This design was run with a modified .lib file in place of the original IHP SG13G2 PDK's. Gate delays, capacitances and power were changed (see the excerpt below), so these are not the results of the original IHP SG13G2. The PDK's .lef, .gds and wire RC files are unchanged.

### config.mk
export PLATFORM = ihp-sg13g2
export DESIGN_NAME = register_write_bank
export DESIGN_NICKNAME = d
export VERILOG_FILES = /design/src/rtl/register_write_bank_pkg.sv /design/src/rtl/register_write_bank_decoder_4to16.sv /design/src/rtl/register_write_bank.sv
export SDC_FILE = /design/constraint.sdc
export NUM_CORES = 1
export LEC_CHECK = 0
export BUFFER_PORTS_ARGS = -buffer_cell sg13g2_buf_2
export CORE_MARGIN = 20
export CORE_UTILIZATION = 40
export DETAILED_ROUTE_END_ITERATION = 6
export HOLD_SLACK_MARGIN = 0.06
export LIB_FILES = /design/modified/sg13g2_stdcell_typ_1p20V_25C.lib
export PLACE_DENSITY_LB_ADDON = 0.3
export SKIP_CTS_REPAIR_TIMING = 1
export SLEW_MARGIN = 20
export SYNTH_ARGS = -nofsm -noshare
export SYNTH_HDL_FRONTEND = slang
export SYNTH_SLANG_ARGS = --single-unit
### constraint.sdc
create_clock -name CLK -period 1.2 [get_ports CLK]
set_input_delay 0.06 -clock CLK [delete_from_list [all_inputs] [get_ports CLK]]
set_output_delay 0.06 -clock CLK [all_outputs]
set_load 0.005 [all_outputs]
### src/rtl/register_write_bank_pkg.sv
// register_write_bank_pkg: register file indices and sizes shared by the write bank.
package register_write_bank_pkg;
    localparam int NUM_REGS = 16;
    localparam logic [3:0] REG_LINK = 4'd14;
    localparam logic [3:0] REG_PC = 4'd15;
endpackage

### src/rtl/register_write_bank_decoder_4to16.sv
// decoder_4to16: one-hot write-address decode, all zero when disabled.
module decoder_4to16
    import register_write_bank_pkg::*;
(
    input  logic                EN,
    input  logic [3:0]          SEL,
    output logic [NUM_REGS-1:0] Y
);
    assign Y = EN ? 16'd1 << SEL : 16'd0;
endmodule

### src/rtl/register_write_bank.sv
// register_write_bank: sixteen W-bit registers with general, link (R14) and PC (R15) write paths.
module register_write_bank
    import register_write_bank_pkg::*;
#(
    parameter int W = 32
) (
    input  logic                  CLK,
    input  logic                  RESET_N,
    input  logic                  WE,
    input  logic [3:0]            WADDR,
    input  logic [W-1:0]          WDATA,
    input  logic                  LINK_WE,
    input  logic [W-1:0]          LINK_DATA,
    input  logic [W-1:0]          PC_IN,
    output logic [NUM_REGS*W-1:0] Q,
    output logic                  WRITE_ACK,
    output logic [3:0]            LAST_WADDR,
    output logic                  LINK_CONFLICT
);
    logic [NUM_REGS-1:0] wsel;

    decoder_4to16 u_dec (.EN(WE), .SEL(WADDR), .Y(wsel));

    genvar i;
    for (i = 0; i < NUM_REGS; i++) begin : g_reg
        logic [W-1:0] r;
        logic [W-1:0] nxt;
        // General port always beats link on R14; R15 tracks the PC unless explicitly written.
        if (i == int'(REG_PC)) begin : g_pc
            assign nxt = wsel[i] ? WDATA : PC_IN;
        end else if (i == int'(REG_LINK)) begin : g_link
            assign nxt = wsel[i] ? WDATA : LINK_WE ? LINK_DATA : r;
        end else begin : g_gen
            assign nxt = wsel[i] ? WDATA : r;
        end
        always_ff @(posedge CLK or negedge RESET_N)
            if (!RESET_N) r <= '0;
            else r <= nxt;
        assign Q[i*W +: W] = r;
    end

    always_ff @(posedge CLK or negedge RESET_N)
        if (!RESET_N) begin
            WRITE_ACK     <= 1'b0;
            LAST_WADDR    <= 4'd0;
            LINK_CONFLICT <= 1'b0;
        end else begin
            WRITE_ACK     <= WE | LINK_WE;
            LAST_WADDR    <= WE ? WADDR : LINK_WE ? REG_LINK : LAST_WADDR;
            LINK_CONFLICT <= wsel[REG_LINK] & LINK_WE;
        end
endmodule

### ihp-sg13g2_excerpts/config.mk
# From ihp-sg13g2/config.mk (excerpt)
# The design's config.mk overrides what is set with ?=.
export DONT_USE_CELLS += \
sg13g2_lgcp_1 \
sg13g2_sighold \
sg13g2_slgcp_1 \
sg13g2_dfrbp_2
export MIN_ROUTING_LAYER    ?= Metal2
export MAX_ROUTING_LAYER    ?= Metal5
### ihp-sg13g2_excerpts/tech.lef
# From ihp-sg13g2/lef/sg13g2_tech.lef (excerpt)
LAYER Metal1
  TYPE ROUTING ;
  DIRECTION HORIZONTAL ;
  PITCH 0.42 ;
  WIDTH 0.16 ;
END Metal1
LAYER Metal2
  TYPE ROUTING ;
  DIRECTION VERTICAL ;
  PITCH 0.48 ;
  WIDTH 0.20 ;
END Metal2
LAYER Metal3
  TYPE ROUTING ;
  DIRECTION HORIZONTAL ;
  PITCH 0.42 ;
  WIDTH 0.20 ;
END Metal3
LAYER Metal4
  TYPE ROUTING ;
  DIRECTION VERTICAL ;
  PITCH 0.48 ;
  WIDTH 0.20 ;
END Metal4
LAYER Metal5
  TYPE ROUTING ;
  DIRECTION HORIZONTAL ;
  PITCH 0.42 ;
  WIDTH 0.20 ;
END Metal5
# From ihp-sg13g2/lef/sg13g2_stdcell.lef (excerpt)
SITE CoreSite
  CLASS CORE ;
  SIZE 0.48 BY 3.78 ;
END CoreSite
### ihp-sg13g2_excerpts/setRC.tcl
# From ihp-sg13g2/setRC.tcl (excerpt)
# Resistance in kohm and capacitance in pF, per um of wire. Final timing uses extracted values instead.
set_layer_rc -layer Metal2 -resistance 2.53519E-03 -capacitance 1.69121E-04
set_layer_rc -layer Metal3 -resistance 1.54329E-03 -capacitance 1.82832E-04
set_layer_rc -layer Metal4 -resistance 6.31424E-04 -capacitance 1.66454E-04
set_layer_rc -layer Metal5 -resistance 6.84051E-04 -capacitance 8.57431E-05
set_wire_rc -signal -resistance 2.07259E-03 -capacitance 1.73072E-04
set_wire_rc -clock -resistance 2.48603E-03 -capacitance 1.44812E-04
### ihp-sg13g2_excerpts/modified/cells.lib
/* Modified .lib (not the original IHP SG13G2 values) */
/* Excerpt of the modified library that the flow read. Cells: for some kinds of gate, the type with
   the most instances after synthesis of the first run. Some cells of the worst setup path after
   layout of the first run are included. Some of that path's arcs have their delay table, with only
   the index points near the path's slews and loads. Where several tables fit an arc's edges, the
   slowest sets its delay; tables that set no delay on this path are left out. Further tables are
   examples, with their first few index points only. Other cells, attributes and tables are omitted.
   */
/* /design/modified/sg13g2_stdcell_typ_1p20V_25C.lib (modified) */
library (sg13g2_stdcell_typ_1p20V_25C) {
  delay_model : table_lookup;
  capacitive_load_unit (1,pf);
  leakage_power_unit : "1pW";
  time_unit : "1ns";
  voltage_unit : "1V";
  nom_voltage : 1.2;
  power_lut_template (POWER_7x7ds1) {
    variable_1 : input_transition_time;
    variable_2 : total_output_net_capacitance;
  }
  lu_table_template (TIMING_DELAY_7x7ds1) {
    variable_1 : input_net_transition;
    variable_2 : total_output_net_capacitance;
  }
  power_lut_template (passive_POWER_7x1ds1) {
    variable_1 : input_transition_time;
  }
  cell (sg13g2_a22oi_1) {
    area : 10.8486;
    cell_leakage_power : 119.424;
    pin (Y) {
      direction : "output";
      function : "!((A1*A2)+(B1*B2))";
      timing () {
        related_pin : "A1";
        timing_sense : negative_unate;
        timing_type : combinational;
        cell_rise (TIMING_DELAY_7x7ds1) {
          index_1 ("0.0186, 0.0966, 0.174");
          index_2 ("0.001, 0.0234");
          values ( \
            "0.0410972, 0.141018", \
            "0.0623413, 0.166331", \
            "0.0749744, 0.1874" \
          );
        }
      }
    }
    pin (A1) {
      direction : "input";
      capacitance : 0.00288636;
    }
    pin (A2) {
      direction : "input";
      capacitance : 0.00287899;
    }
    pin (B1) {
      direction : "input";
      capacitance : 0.00282522;
    }
    pin (B2) {
      direction : "input";
      capacitance : 0.00280431;
    }
  }
  cell (sg13g2_and2_1) {
    area : 9.072;
    cell_leakage_power : 78.4377;
    pin (X) {
      direction : "output";
      function : "(A*B)";
      timing () {
        related_pin : "A";
        timing_sense : positive_unate;
        timing_type : combinational;
        cell_rise (TIMING_DELAY_7x7ds1) {
          index_1 ("0.0186, 0.0966");
          index_2 ("0.001, 0.0234");
          values ( \
            "0.0344747, 0.0702426", \
            "0.0512133, 0.0874874" \
          );
        }
      }
    }
    pin (A) {
      direction : "input";
      capacitance : 0.00177979;
    }
    pin (B) {
      direction : "input";
      capacitance : 0.00177528;
    }
  }
  cell (sg13g2_buf_1) {
    area : 7.2576;
    cell_leakage_power : 62.8807;
    pin (X) {
      direction : "output";
      function : "A";
      timing () {
        related_pin : "A";
        timing_sense : positive_unate;
        timing_type : combinational;
        cell_rise (TIMING_DELAY_7x7ds1) {
          index_1 ("0.0186, 0.0966, 0.174");
          index_2 ("0.001, 0.0234, 0.039, 0.0648, 0.108");
          values ( \
            "0.0332996, 0.0772611, 0.106457, 0.154649, 0.235149", \
            "0.0555928, 0.0999828, 0.129226, 0.177342, 0.257966", \
            "0.069538, 0.114422, 0.14361, 0.191807, 0.272323" \
          );
        }
      }
      internal_power () {
        related_pin : "A";
        rise_power (POWER_7x7ds1) {
          index_1 ("0.0186, 0.0966, 0.174");
          index_2 ("0.001, 0.0234");
          values ( \
            "0.00994309, 0.0106565", \
            "0.00947091, 0.0100557", \
            "0.00953701, 0.00996597" \
          );
        }
      }
    }
    pin (A) {
      direction : "input";
      capacitance : 0.00153911;
    }
  }
  cell (sg13g2_buf_2) {
    area : 9.072;
    pin (X) {
      direction : "output";
      function : "A";
      timing () {
        related_pin : "A";
        timing_sense : positive_unate;
        timing_type : combinational;
        cell_rise (TIMING_DELAY_7x7ds1) {
          index_1 ("0.0186, 0.0966, 0.174");
          index_2 ("0.001, 0.0468, 0.078");
          values ( \
            "0.0375658, 0.0845553, 0.113878", \
            "0.0626506, 0.110364, 0.139655", \
            "0.0788811, 0.127587, 0.156923" \
          );
        }
      }
    }
    pin (A) {
      direction : "input";
      capacitance : 0.0017811;
    }
  }
  cell (sg13g2_dfrbpq_1) {
    area : 48.9888;
    cell_leakage_power : 311.415;
    pin (Q) {
      direction : "output";
      function : "IQ";
      timing () {
        related_pin : "CLK";
        timing_sense : non_unate;
        timing_type : rising_edge;
        cell_rise (TIMING_DELAY_7x7ds1) {
          index_1 ("0.0186, 0.0966, 0.174");
          index_2 ("0.001, 0.0234");
          values ( \
            "0.151623, 0.214909", \
            "0.188067, 0.251911", \
            "0.212965, 0.276693" \
          );
        }
      }
    }
    pin (CLK) {
      direction : "input";
      capacitance : 0.00227114;
      internal_power () {
        rise_power (passive_POWER_7x1ds1) {
          index_1 ("0.0186, 0.0966");
          values ( \
            "0.0192214, 0.0185493" \
          );
        }
      }
    }
    pin (D) {
      direction : "input";
      capacitance : 0.00116409;
    }
    pin (RESET_B) {
      direction : "input";
      capacitance : 0.00417106;
    }
    ff (IQ,IQN) {
      clear : "RESET_B'";
      clocked_on : "CLK";
      next_state : "D";
    }
  }
  cell (sg13g2_dlygate4sd3_1) {
    area : 16.3296;
    pin (X) {
      direction : "output";
      function : "A";
      timing () {
        related_pin : "A";
        timing_sense : positive_unate;
        timing_type : combinational;
        cell_rise (TIMING_DELAY_7x7ds1) {
          index_1 ("0.0186, 0.0966");
          index_2 ("0.001, 0.0234, 0.039");
          values ( \
            "0.231184, 0.28338, 0.313425", \
            "0.258398, 0.310619, 0.34061" \
          );
        }
        cell_fall (TIMING_DELAY_7x7ds1) {
          index_1 ("0.0186, 0.0966");
          index_2 ("0.001, 0.0234");
          values ( \
            "0.240483, 0.292825", \
            "0.26939, 0.321716" \
          );
        }
      }
    }
    pin (A) {
      direction : "input";
      capacitance : 0.00102119;
    }
  }
  cell (sg13g2_inv_1) {
    area : 5.4432;
    cell_leakage_power : 43.4722;
    pin (Y) {
      direction : "output";
      function : "!(A)";
      timing () {
        related_pin : "A";
        timing_sense : negative_unate;
        timing_type : combinational;
        cell_rise (TIMING_DELAY_7x7ds1) {
          index_1 ("0.0186, 0.0966, 0.174");
          index_2 ("0.001, 0.0234");
          values ( \
            "0.0189195, 0.0781051", \
            "0.0366467, 0.117189", \
            "0.0455026, 0.148148" \
          );
        }
      }
    }
    pin (A) {
      direction : "input";
      capacitance : 0.00192119;
    }
  }
  cell (sg13g2_mux2_1) {
    area : 18.144;
    cell_leakage_power : 256.193;
    pin (X) {
      direction : "output";
      function : "(!S*A0)+(S*A1)";
      timing () {
        related_pin : "S";
        timing_sense : negative_unate;
        timing_type : combinational;
        when : "(A0 * !A1)";
        cell_fall (TIMING_DELAY_7x7ds1) {
          index_1 ("0.0966, 0.174");
          index_2 ("0.001, 0.0234, 0.039");
          values ( \
            "0.149633, 0.207057, 0.238594", \
            "0.168141, 0.225463, 0.257129" \
          );
        }
      }
      internal_power () {
        related_pin : "S";
        rise_power (POWER_7x7ds1) {
          index_1 ("0.0186, 0.0966, 0.174");
          index_2 ("0.001, 0.0234");
          values ( \
            "0.0143413, 0.0149426", \
            "0.014197, 0.0147678", \
            "0.0141477, 0.0146067" \
          );
        }
      }
    }
    pin (A0) {
      direction : "input";
      capacitance : 0.00208541;
    }
    pin (A1) {
      direction : "input";
      capacitance : 0.00216346;
    }
    pin (S) {
      direction : "input";
      capacitance : 0.00378773;
    }
  }
  cell (sg13g2_nand2b_2) {
    area : 14.5152;
    cell_leakage_power : 108.124;
    pin (Y) {
      direction : "output";
      function : "!(!A_N*B)";
    }
    pin (A_N) {
      direction : "input";
      capacitance : 0.00167176;
    }
    pin (B) {
      direction : "input";
      capacitance : 0.0042679;
    }
  }
  cell (sg13g2_nand3_1) {
    area : 9.072;
    pin (Y) {
      direction : "output";
      function : "!(A*B*C)";
      timing () {
        related_pin : "A";
        timing_sense : negative_unate;
        timing_type : combinational;
        cell_fall (TIMING_DELAY_7x7ds1) {
          index_1 ("0.0186, 0.0966");
          index_2 ("0.001, 0.0234");
          values ( \
            "0.0316293, 0.129775", \
            "0.0499828, 0.156298" \
          );
        }
      }
    }
    pin (A) {
      direction : "input";
      capacitance : 0.00218863;
    }
    pin (B) {
      direction : "input";
      capacitance : 0.00228721;
    }
    pin (C) {
      direction : "input";
      capacitance : 0.00226417;
    }
  }
  cell (sg13g2_nor2_1) {
    area : 7.2576;
    cell_leakage_power : 61.3634;
    pin (Y) {
      direction : "output";
      function : "!(A+B)";
      timing () {
        related_pin : "B";
        timing_sense : negative_unate;
        timing_type : combinational;
        cell_rise (TIMING_DELAY_7x7ds1) {
          index_1 ("0.0186, 0.0966, 0.174, 0.3294");
          index_2 ("0.001, 0.0234");
          values ( \
            "0.0294183, 0.139344", \
            "0.0484042, 0.168646", \
            "0.0586596, 0.196253", \
            "0.0726554, 0.244739" \
          );
        }
      }
    }
    pin (A) {
      direction : "input";
      capacitance : 0.00209807;
    }
    pin (B) {
      direction : "input";
      capacitance : 0.00201415;
    }
  }
  cell (sg13g2_o21ai_1) {
    area : 9.072;
    cell_leakage_power : 77.2504;
    pin (Y) {
      direction : "output";
      function : "!((A1+A2)*B1)";
      timing () {
        related_pin : "A1";
        timing_sense : negative_unate;
        timing_type : combinational;
        cell_rise (TIMING_DELAY_7x7ds1) {
          index_1 ("0.0186, 0.0966");
          index_2 ("0.001, 0.0234");
          values ( \
            "0.0360944, 0.120759", \
            "0.0514881, 0.138257" \
          );
        }
      }
    }
    pin (A1) {
      direction : "input";
      capacitance : 0.00316926;
    }
    pin (A2) {
      direction : "input";
      capacitance : 0.00314016;
    }
    pin (B1) {
      direction : "input";
      capacitance : 0.00301705;
    }
  }
}
The following results are with the modified .lib, not the original.
# Yosys cells after proc, flatten, opt, wreduce, memory -nomap -nowiden
# Index checks and enable logic that the tools add are counted.
# totals
regBits	518
inputBits	104
output_inout_bits	518
wordCells	30
# classes
shift	1
muxes	6
bitwise_logic	2
reduce_logical	2
# ops
op	n
2-to-1 mux 32 bit	3
2-to-1 mux 16 bit	1
<< shifter 1 x 4 -> 16 bit, first input constant	1
2-to-1 mux 4 bit	2
nonzero test 2 bit	2
bitwise AND 1 bit	1
OR 1 bit	1

# Depth between registers and ports, before layout
# Gate-level depths: netlist of the first run.
# logic_depth
depth_word	3
ltp_mapped	7
depth_no_buf	4

# Cells and area by module
# From an unflattened synthesis of the first run, not the netlist that was laid out.
# unflattened
cells_unflattened	1232
area_unflattened_um2	36966.6
# modules_own_cells
module	n_inst	cells_per_inst	area_per_inst_um2	seq_area_each_um2
register_write_bank	1	1209	36721.6	25376.2
decoder_4to16	1	23	244.9	0.0

# Worst setup path after synthesis of the first run
# OpenSTA, ideal clock, no wires.
# synth_path
kind	input to register
start	in WADDR[3]
end	reg g_reg[8].r[10]
setup_time_ns	0.116
arrival_ns	0.513
required_ns	1.084
setup_slack_ns	0.571
path_stages	7
n_path_buf	4
path_cell_list	buf_8 > nand3b_1 > buf_4 > nor3_1 > buf_8 > buf_16 > mux2_1
# synth_between
elab_chain_len	2
# synth_lines
item	line_no	source
start, declared	register_write_bank.sv:10	input logic [3:0] WADDR,
<< shifter 1 x 4 -> 16 bit	register_write_bank_decoder_4to16.sv:9	assign Y = EN ? 16'd1 << SEL : 16'd0;
2-to-1 mux 16 bit	register_write_bank_decoder_4to16.sv:9	
end signal, assigned	register_write_bank.sv:38	else r <= nxt;
end, declared	register_write_bank.sv:26	logic [W-1:0] r;
# Every way passes these cells.
# A chain may end at the register's enable or synchronous reset.

# Worst setup path in the final report of the first run
# layout_path
start	in WADDR[2]
end	reg g_reg[15].r[21]
# layout_between
elab_chain_len	3
# layout_lines
item	line_no	source
<< shifter 1 x 4 -> 16 bit	register_write_bank_decoder_4to16.sv:9	
2-to-1 mux 16 bit	register_write_bank_decoder_4to16.sv:9	
2-to-1 mux 32 bit	register_write_bank.sv:30	assign nxt = wsel[i] ? WDATA : PC_IN;
named net g_reg[15].nxt[21]	register_write_bank.sv:27	logic [W-1:0] nxt;
end signal, assigned	register_write_bank.sv:38	
end, declared	register_write_bank.sv:26	
# The timed path passes the listed nets, and every way through them passes these cells.

# The excerpt's cells in the synthesized netlist of the first run
# synth_cell_usage
cell	n	area_um2
mux2_1	544	9870.3
dfrbpq_1	518	25376.2
buf_1	67	486.3
buf_2	10	90.7
nor2_1	10	72.6
inv_1	7	38.1
nand2b_2	3	43.5
a22oi_1	3	32.5
and2_1	1	9.1
nand3_1	1	9.1
o21ai_1	1	9.1
other types (8)	71	1985.0
total	1236	38022.5

# Cell delays on the worst setup path of the routed design of the first run
# With extracted wires. A load is pins plus wire; the timer also models wire resistance, so a delay can differ from the table's value at that load.
# layout_path_start
kind	input to register
input_arrival_ns	0.0600
# layout_path_arcs
cell	pins	edges	wire_delay_in_ns	input_slew_ns	fanout	load_pF	cell_delay_ns
dlygate4sd3_1	A->X	rise->rise	0.0001	0.0002	1	0.0086	0.2425
buf_2	A->X	rise->rise	0.0002	0.0366	4	0.0137	0.0563
nand3_1	A->Y	rise->fall	0.0002	0.0260	4	0.0152	0.0960
nor2_1	B->Y	fall->rise	0.0001	0.1038	2	0.0167	0.1347
buf_1	A->X	rise->rise	0.0001	0.1327	3	0.0182	0.0961
buf_1	A->X	rise->rise	0.0002	0.0557	8	0.0606	0.1559
mux2_1	S->X	rise->fall	0.0028	0.1678	1	0.0038	0.1737
dlygate4sd3_1	A->X	fall->fall	0.0000	0.0321	1	0.0024	0.2488
# layout_path_end
arrival_ns	1.2680
required_ns	1.2757
setup_slack_ns	0.0077

The following results are with the modified .lib, not the original.
==> results.sh, run 1 <==
export IMPL_outcome="finished, violations left"
export IMPL_violations="fanout limit"
export IMPL_hp_start="LINK_DATA[12]"
export IMPL_ant_nets=0
export IMPL_yosysTopAreaCellShare=0.667
export IMPL_hold_depth=3
export IMPL_worst_hold_slack_ns=0.110
export IMPL_path_class="in2reg"
export IMPL_drtPass1Iterations=4
export IMPL_timing_final_hold_violations=0
export IMPL_tapCellCount=0
export IMPL_synth_nets=1340
export IMPL_yosysSeqAreaShare=0.667
export IMPL_slowest_stage="dlygate4sd3_1"
export IMPL_fin_crit_ns=1.19
export IMPL_ios=622
export IMPL_cp_depth=8
export IMPL_synth_seq_cells=518
export IMPL_overflow=0
export IMPL_synth_top_cell_by_area="dfrbpq_1"
export IMPL_die_area_um2=121000
export IMPL_yosys_warnings=1
export IMPL_cts_sinks=518
export IMPL_place_detailed_hpwl_um=78600
export IMPL_syn2layout_area_growth_pct=28.7
export IMPL_start_kind="input pin"
export IMPL_synthesis_instances=1236
export IMPL_reg2reg_slack_ns=0.45
export IMPL_critPathBufInv=5
export IMPL_cp_end_kind="flop"
export IMPL_finalMaxSlewViolations=0
export IMPL_cts_buffers=82
export IMPL_cts_max_path_buffers=3
export IMPL_core_um2=93000
export IMPL_yosys_cell_count_top_type="mux2_1"
export IMPL_drv_cap=0
export IMPL_setup_viol=0
export IMPL_drv_fanout=1
export IMPL_drc=0
export IMPL_power_leakage_nw=2180
export IMPL_synth_area_leaders="dfrbpq_1 (67%), mux2_1 (26%), buf_16 (2.5%), buf_8 (2.3%), buf_1 (1.3%)"
export IMPL_wl_per_cell_um=45.6
export IMPL_worst_pin_slew_ns=0.198
export IMPL_dp_cells=1986
export IMPL_rr_startpoint="g_reg[14].r[4]"
export IMPL_crit_chain="dlygate4sd3_1, buf_2, nand3_1, nor2_1, buf_1, buf_1, mux2_1, dlygate4sd3_1"
export IMPL_routed_via_density=6.02
export IMPL_syn_area_per_cell_um2=30.8
export IMPL_critical_path_max_fanout=8
export IMPL_slew_limit_headroom=0.921
export IMPL_clk_pin_slew_worst_paths_ns=0.02
export IMPL_slowest_delay_ns=0.25
export IMPL_startpoint="WADDR[2]"
export IMPL_arrival_ns=1.27
export IMPL_finClkSkew_ns=0
export IMPL_grt_busiest_layer="Metal2"
export IMPL_fin_cells=2166
export IMPL_cp_required_ns=1.28
export IMPL_fin_crit_sh=0.994
export IMPL_drive_gt1_frac=0.349
export IMPL_detail_route_iter0_violations=669
export IMPL_die_width_um=348
export IMPL_clk_insertion_delay_late_ns=0.18
export IMPL_die_y_um=348
export IMPL_io_buffers=621
export IMPL_rr_worst_depth=3
export IMPL_start_util=0.409
export IMPL_synth_cell_type_count=19
export IMPL_use_metal4=0.000590
export IMPL_num_vias=13000
export IMPL_use_metal3=0.186
export IMPL_hp_class="in2reg"
export IMPL_globalRoutemetal2Util=0.228
export IMPL_crit_family="buffers and inverters"
export IMPL_grt_max_degree=17
export IMPL_gp_congestion=0.635
export IMPL_wirelength_um=98800
export IMPL_grt_first_pass_wirelength_um=135000
export IMPL_p_per_area_nw_per_um2=1710
export IMPL_grt_pass1_vias=14600
export IMPL_finalSetupTns_ns=0
export IMPL_peakVddDrop_v=0.0154
export IMPL_rows=80
export IMPL_syn_cell_area_um2=38000
export IMPL_htree_levels=4
export IMPL_grt_usage=0.103
export IMPL_fin_nets=2256
export IMPL_yosys_most_used_dff="dfrbpq_1"
export IMPL_n_antenna_cell=0
export IMPL_root_buffer="buf_16"
export IMPL_final_core_util=0.526
export IMPL_max_freq_ghz=0.839
export IMPL_synth_commonest_cells="mux2_1 (544), dfrbpq_1 (518), buf_1 (67)"
export IMPL_antenna_found_initial=1
export IMPL_rsz0062_at_grt="false"
export IMPL_tritoncts="built"
==> sequential cells by signal, summed over array words and instances, names as in the netlist <==
name           count
g.r              512
LAST_WADDR         4
LINK_CONFLICT      1
WRITE_ACK          1
==> cell usage in the layout, fill, tap and decap left out, drive strengths merged <==
master         n
o21ai          1
mux2         544
dfrbpq       518
nand3b         2
buf          985
inv            8
and2           1
nor2          10
nor4           1
nand2b         3
nand2          1
nand3          1
a22oi          3
nor3           6
dlygate4sd3   82
==> routing by layer <==
layer / part of all wire / wire (um)
Metal5: 0.00030 / 30
Metal4: 0.012 / 1150
Metal3: 0.50 / 48900
Metal2: 0.49 / 48700
==> power by group <==
part	total, mW	switching, mW	internal [mW]
sequential	50.0	1.29	48.7
clock	24.9	4.45	20.4
combinational	8.97	2.60	6.37
==> path summary, 6_finish.rpt <==
path / end
hold / removal: g_reg[14].r[12]
hold reg to reg: LAST_WADDR[2]
setup / recovery: g_reg[15].r[21]
max in group asynchronous: g_reg[15].r[31]
setup reg to reg: g_reg[14].r[4]
min in group asynchronous: g_reg[5].r[27]
==> cell type report <==
type / count / area [um^2]
fill: 4664 / 44100
sequential: 518 / 25400
multi-input combinational: 573 / 10200
timing repair buffer: 970 / 8970
clock buffer: 97 / 4400
inverter: 7 / 38.1
clock inverter: 1 / 7.26
==> logic make-up after synthesis <==
kind of cell,synth area share
DFF,0.667
and+or+nand+nor,0.00659
buffers and inverters,0.0653
muxes,0.260
AOI/OAI and AO/OA,0.00109
==> worst register-to-register path: stages (launching register included) <==
cell and delay [ns]:
dfrbpq_1 0.18, mux2_1 0.12, mux2_1 0.09, dlygate4sd3_1 0.25
==> per-stage QoR <==
stage	setup slack [ns]	instance area, um^2	power, mW
2_1_floorplan	0.571	38000	53.0
3_3_place_gp	0.210	43200	58.8
3_5_place_dp	0.205	43200	58.9
4_1_cts	0.420	47600	83.7
5_1_grt	0.00233	49000	85.3
6_report	0.00768	49000	83.8
Note: power is estimated with default switching activity, not from simulation.
==> run 2, diff against run 1 <==
==> constraint.sdc (replaced) <==
create_clock -name CLK -period 1.2 [get_ports CLK]
set_input_delay 0.18 -clock CLK [delete_from_list [all_inputs] [get_ports CLK]]
set_output_delay 0.18 -clock CLK [all_outputs]
set_load 0.005 [all_outputs]
The following results are with the modified .lib, not the original.
==> results.sh, run 2 (synthesized netlist as in run 1, its figures left out) <==
export IMPL_outcome="finished, violations left"
export IMPL_violations="fanout limit"
export IMPL_layout_setup_ws_ns=0.305
export IMPL_fin_crit_sh=0.746
export IMPL_drv_cap=0
export IMPL_p_per_area_nw_per_um2=1740
export IMPL_setup_viol=0
export IMPL_gp_congestion=0.642
export IMPL_drv_fanout=1
export IMPL_drive_gt1_frac=0.358
export IMPL_routed_via_density=6.14
export IMPL_critical_path_max_fanout=8
export IMPL_slowest_delay_ns=0.21
export IMPL_layout_commonest_cell="buf_2"
export IMPL_power_leakage_nw=2200
export IMPL_die_y_um=348
export IMPL_syn2layout_area_growth_pct=26.5
export IMPL_finalSetupTns_ns=0
export IMPL_cts_buffers=82
export IMPL_slew_limit_headroom=0.899
export IMPL_die_area_um2=121000
export IMPL_regMostFlops="g.r"
export IMPL_finalMaxSlewViolations=0
export IMPL_rr_worst_depth=2
export IMPL_hp_class="in2reg"
export IMPL_crit_top_cell="buf_2"
export IMPL_crit_reg2reg_capture="g_reg[14].r[0]"
export IMPL_io_buffers=621
export IMPL_reg2reg_slack_ns=0.65
export IMPL_largest_reg_flops=512
export IMPL_ant_nets=0
export IMPL_start_kind="input pin"
export IMPL_cts_sinks=518
export IMPL_start_util=0.409
export IMPL_clk_pin_slew_worst_paths_ns=0.01
export IMPL_crit_chain="buf_2, nand2b_2, nor3_1, buf_2, buf_1, mux2_1"
export IMPL_cts_max_path_buffers=3
export IMPL_grt_first_pass_wirelength_um=136000
export IMPL_hold_end="LAST_WADDR[3]"
export IMPL_critPathBufInv=3
export IMPL_wirelength_um=99700
export IMPL_rr_startpoint="g_reg[14].r[0]"
export IMPL_cp_required_ns=1.28
export IMPL_htree_levels=4
export IMPL_drtPass1Iterations=4
export IMPL_max_freq_ghz=1.12
export IMPL_num_vias=13000
export IMPL_grt_max_degree=17
export IMPL_slowest_stage="nor3_1"
export IMPL_fin_crit_ns=0.895
export IMPL_finClkSkew_ns=0
export IMPL_root_buffer="buf_16"
export IMPL_die_width_um=348
export IMPL_detail_route_iter0_violations=517
export IMPL_place_detailed_hpwl_um=79700
export IMPL_antenna_found_initial=0
export IMPL_arrival_ns=0.97
export IMPL_pre_cts_ws_ns=0.107
export IMPL_grt_pass1_vias=14600
export IMPL_dp_cells=1994
export IMPL_path_class="in2reg"
export IMPL_n_antenna_cell=0
export IMPL_peakVddDrop_v=0.0158
export IMPL_largest_registers="g.r (512), LAST_WADDR (4)"
export IMPL_ios=622
export IMPL_worst_pin_slew_ns=0.254
export IMPL_rows=80
export IMPL_hp_start="WE"
export IMPL_fin_cells=2117
export IMPL_tritoncts="built"
export IMPL_cp_end_kind="flop"
export IMPL_final_cell_mix="buf_2 (653), mux2_1 (544), dfrbpq_1 (518), buf_1 (243), buf_16 (97)"
export IMPL_tapCellCount=0
export IMPL_core_um2=93000
export IMPL_wl_per_cell_um=47.1
export IMPL_clk_insertion_delay_late_ns=0.19
export IMPL_drc=0
export IMPL_overflow=0
export IMPL_rsz0062_at_grt="false"
export IMPL_crit_family="buffers and inverters"
export IMPL_timing_final_hold_violations=0
export IMPL_grt_usage=0.104
export IMPL_hold_depth=2
export IMPL_fin_nets=2207
-- run 2: cell types whose count changed in the layout (fill, tap and decap cells not counted), sizes merged --
cell and delta:
dlygate4sd3 -57, buf +8
-- run 2: layout make-up --
| class | instances | area, um^2 |
|---|---|---|
| sequential | 518 | 25400 |
| multi-input combinational | 573 | 10200 |
| fill | 4727 | 45000 |
| timing repair buffer | 921 | 8100 |
| inverter | 7 | 38.1 |
| clock buffer | 97 | 4400 |
| clock inverter | 1 | 7.26 |
-- run 2: worst max path at each step --
stage,slack [ns],endpoint,cells past startpoint,from
floorplan,0.45,g_reg[8].r[10],7,WADDR[3]
global placement,0.08,g_reg[0].r[19],6,WADDR[2]
detailed placement,0.11,g_reg[1].r[2],6,WADDR[1]
CTS,0.33,g_reg[1].r[10],6,WADDR[1]
global route,0.32,g_reg[13].r[28],6,WADDR[3]
finish,0.31,g_reg[1].r[15],6,WADDR[1]
-- run 2: stage by stage --
stage	util	total power [mW]	instance area, um^2	hold WS, ns
after detailed placement	0.465	58.9	43300	0.255
after global routing	0.517	85.2	48100	0.0647
after CTS	0.512	83.8	47700	0.0847
after global placement	0.465	58.8	43300	0.255
after floorplan	-	53.0	38000	0.249
final	0.517	83.7	48100	0.144
-- run 2: per-layer routing --
metal | vias up | global-route usage | wire length, um
Metal1 | 6460 | - | -
Metal5 | - | 0 | 0
Metal4 | 0 | 0.00212 | 1700
Metal2 | 6388 | 0.231 | 48400
Metal3 | 142 | 0.186 | 49600
-- run 2: power breakdown --
group          total [mW]  switching (mW)  internal [mW]
combinational        8.77            2.58           6.19
clock                24.9            4.50           20.4
sequential           50.0            1.36           48.7
==> run 3, diff against run 2 <==
- clock period: 1.2 -> 0.9 ns (I/O delays scaled with it)
The following results are with the modified .lib, not the original.
==> results.sh, run 3 (synthesized netlist as in run 1, its figures left out) <==
export IMPL_detail_route_iter0_violations=512
export IMPL_max_freq_ghz=1.27
export IMPL_tapCellCount=0
export IMPL_cts_max_path_buffers=3
export IMPL_timing_final_hold_violations=0
export IMPL_largest_reg_flops=512
export IMPL_dp_cells=2036
export IMPL_fin_nets=2255
export IMPL_start_kind="input pin"
export IMPL_clk_pin_slew_worst_paths_ns=0.02
export IMPL_rr_startpoint="g_reg[14].r[0]"
export IMPL_cts_buffers=82
export IMPL_rows=80
export IMPL_final_cell_area_um2=48600
export IMPL_cp_required_ns=0.97
export IMPL_fin_crit_ns=0.789
export IMPL_cp_end_kind="flop"
export IMPL_die_y_um=348
export IMPL_hold_end="g_reg[15].r[27]"
export IMPL_outcome="finished, violations left"
export IMPL_die_area_um2=121000
export IMPL_start_util=0.409
export IMPL_finalSetupTns_ns=0
export IMPL_grt_first_pass_wirelength_um=137000
export IMPL_routed_via_density=6.00
export IMPL_finalMaxSlewViolations=0
export IMPL_fin_crit_sh=0.876
export IMPL_crit_top_cell="buf_2"
export IMPL_tritoncts="built"
export IMPL_setup_viol=0
export IMPL_violations="fanout limit"
export IMPL_clk_insertion_delay_late_ns=0.19
export IMPL_peakVddDrop_v=0.0233
export IMPL_wirelength_um=99900
export IMPL_p_per_area_nw_per_um2=2300
export IMPL_final_cell_mix="buf_2 (722), mux2_1 (544), dfrbpq_1 (518), buf_1 (216), buf_16 (97)"
export IMPL_core_um2=93000
export IMPL_worst_pin_slew_ns=0.170
export IMPL_antenna_found_initial=0
export IMPL_largest_registers="g.r (512), LAST_WADDR (4)"
export IMPL_grt_usage=0.104
export IMPL_drive_gt1_frac=0.382
export IMPL_slew_limit_headroom=0.932
export IMPL_overflow=0
export IMPL_regMostFlops="g.r"
export IMPL_arrival_ns=0.86
export IMPL_syn2layout_area_growth_pct=27.8
export IMPL_path_class="in2reg"
export IMPL_hp_start="PC_IN[27]"
export IMPL_grt_pass1_vias=14800
export IMPL_die_width_um=348
export IMPL_slowest_stage="buf_2"
export IMPL_drtPass1Iterations=4
export IMPL_drv_fanout=1
export IMPL_rsz0062_at_grt="false"
export IMPL_worst_hold_slack_ns=0.111
export IMPL_crit_reg2reg_capture="g_reg[14].r[0]"
export IMPL_slowest_delay_ns=0.14
export IMPL_power_leakage_nw=2190
export IMPL_place_detailed_hpwl_um=80500
export IMPL_post_dp_cell_area_um2=43700
export IMPL_layout_setup_ws_ns=0.111
export IMPL_hp_class="in2reg"
export IMPL_htree_levels=4
export IMPL_reg2reg_slack_ns=0.36
export IMPL_grt_max_degree=17
export IMPL_pre_cts_ws_ns=-0.102
export IMPL_crit_chain="buf_2, nand3b_1, buf_1, nor2_1, buf_2, buf_2, mux2_1"
export IMPL_critical_path_max_fanout=7
export IMPL_root_buffer="buf_16"
export IMPL_finClkSkew_ns=0
export IMPL_hold_depth=2
export IMPL_fin_cells=2165
export IMPL_cts_sinks=518
export IMPL_layout_commonest_cell="buf_2"
export IMPL_ios=622
export IMPL_n_antenna_cell=0
export IMPL_wl_per_cell_um=46.2
export IMPL_io_buffers=621
export IMPL_gp_congestion=0.637
export IMPL_drv_cap=0
export IMPL_num_vias=13000
export IMPL_ant_nets=0
export IMPL_drc=0
export IMPL_rr_worst_depth=2
==> run 3: cell count changes in the layout (fill, tap and decap cells not counted), sizes merged <==
cell	change
buf	+42
dlygate4sd3	+6
==> run 3: power by group <==
group | switching (mW) | total, mW | internal (mW)
Clock | 5.94 | 33.2 | 27.2
Combinational | 3.41 | 11.7 | 8.34
Sequential | 1.82 | 66.7 | 64.9
Total | 11.2 | 112 | 100
==> run 3: how the worst max path moves through the flow <==
stage | start | endpoint | slack [ns] | cells past startpoint
after floorplan | WADDR[3] | g_reg[8].r[10] | 0.20 | 7
after global routing | WADDR[3] | g_reg[7].r[23] | 0.09 | 7
after global placement | WADDR[3] | g_reg[7].r[8] | -0.1 | 7
after detailed placement | WADDR[3] | g_reg[7].r[4] | -0.10 | 7
final | WADDR[3] | g_reg[7].r[29] | 0.11 | 7
after CTS | WADDR[3] | g_reg[7].r[8] | 0.14 | 7
==> run 3: critical path: cells and delay by family <==
family	cells	cell delay (ns)
buf+inv	4	0.35
simple gates	2	0.22
mux	1	0.14
==> run 3: final cells by class <==
| cell class | count | area (um^2) |
|---|---|---|
| clock inverters | 1 | 7.26 |
| clock buffers | 97 | 4400 |
| multi-input cells | 573 | 10200 |
| fillers | 4731 | 44400 |
| inverters | 7 | 38.1 |
| flip-flops and latches | 518 | 25400 |
| repair buffers | 969 | 8620 |
==> run 3: through the flow <==
stage,utilization,power (mW)
6_report,0.522,112
5_1_grt,0.522,114
4_1_cts,0.517,112
3_5_place_dp,0.470,78.6
3_3_place_gp,0.470,78.5
2_1_floorplan,-,70.7
==> run 3: per-layer routing <==
metal   vias up  wire length [um]  part of all wire  track usage
Metal1     6563                 -                 -            -
Metal2     6325             49500              0.50        0.232
Metal3      104             49400              0.49        0.188
Metal4        0               948            0.0095            0
Metal5        -                 0                 0            0
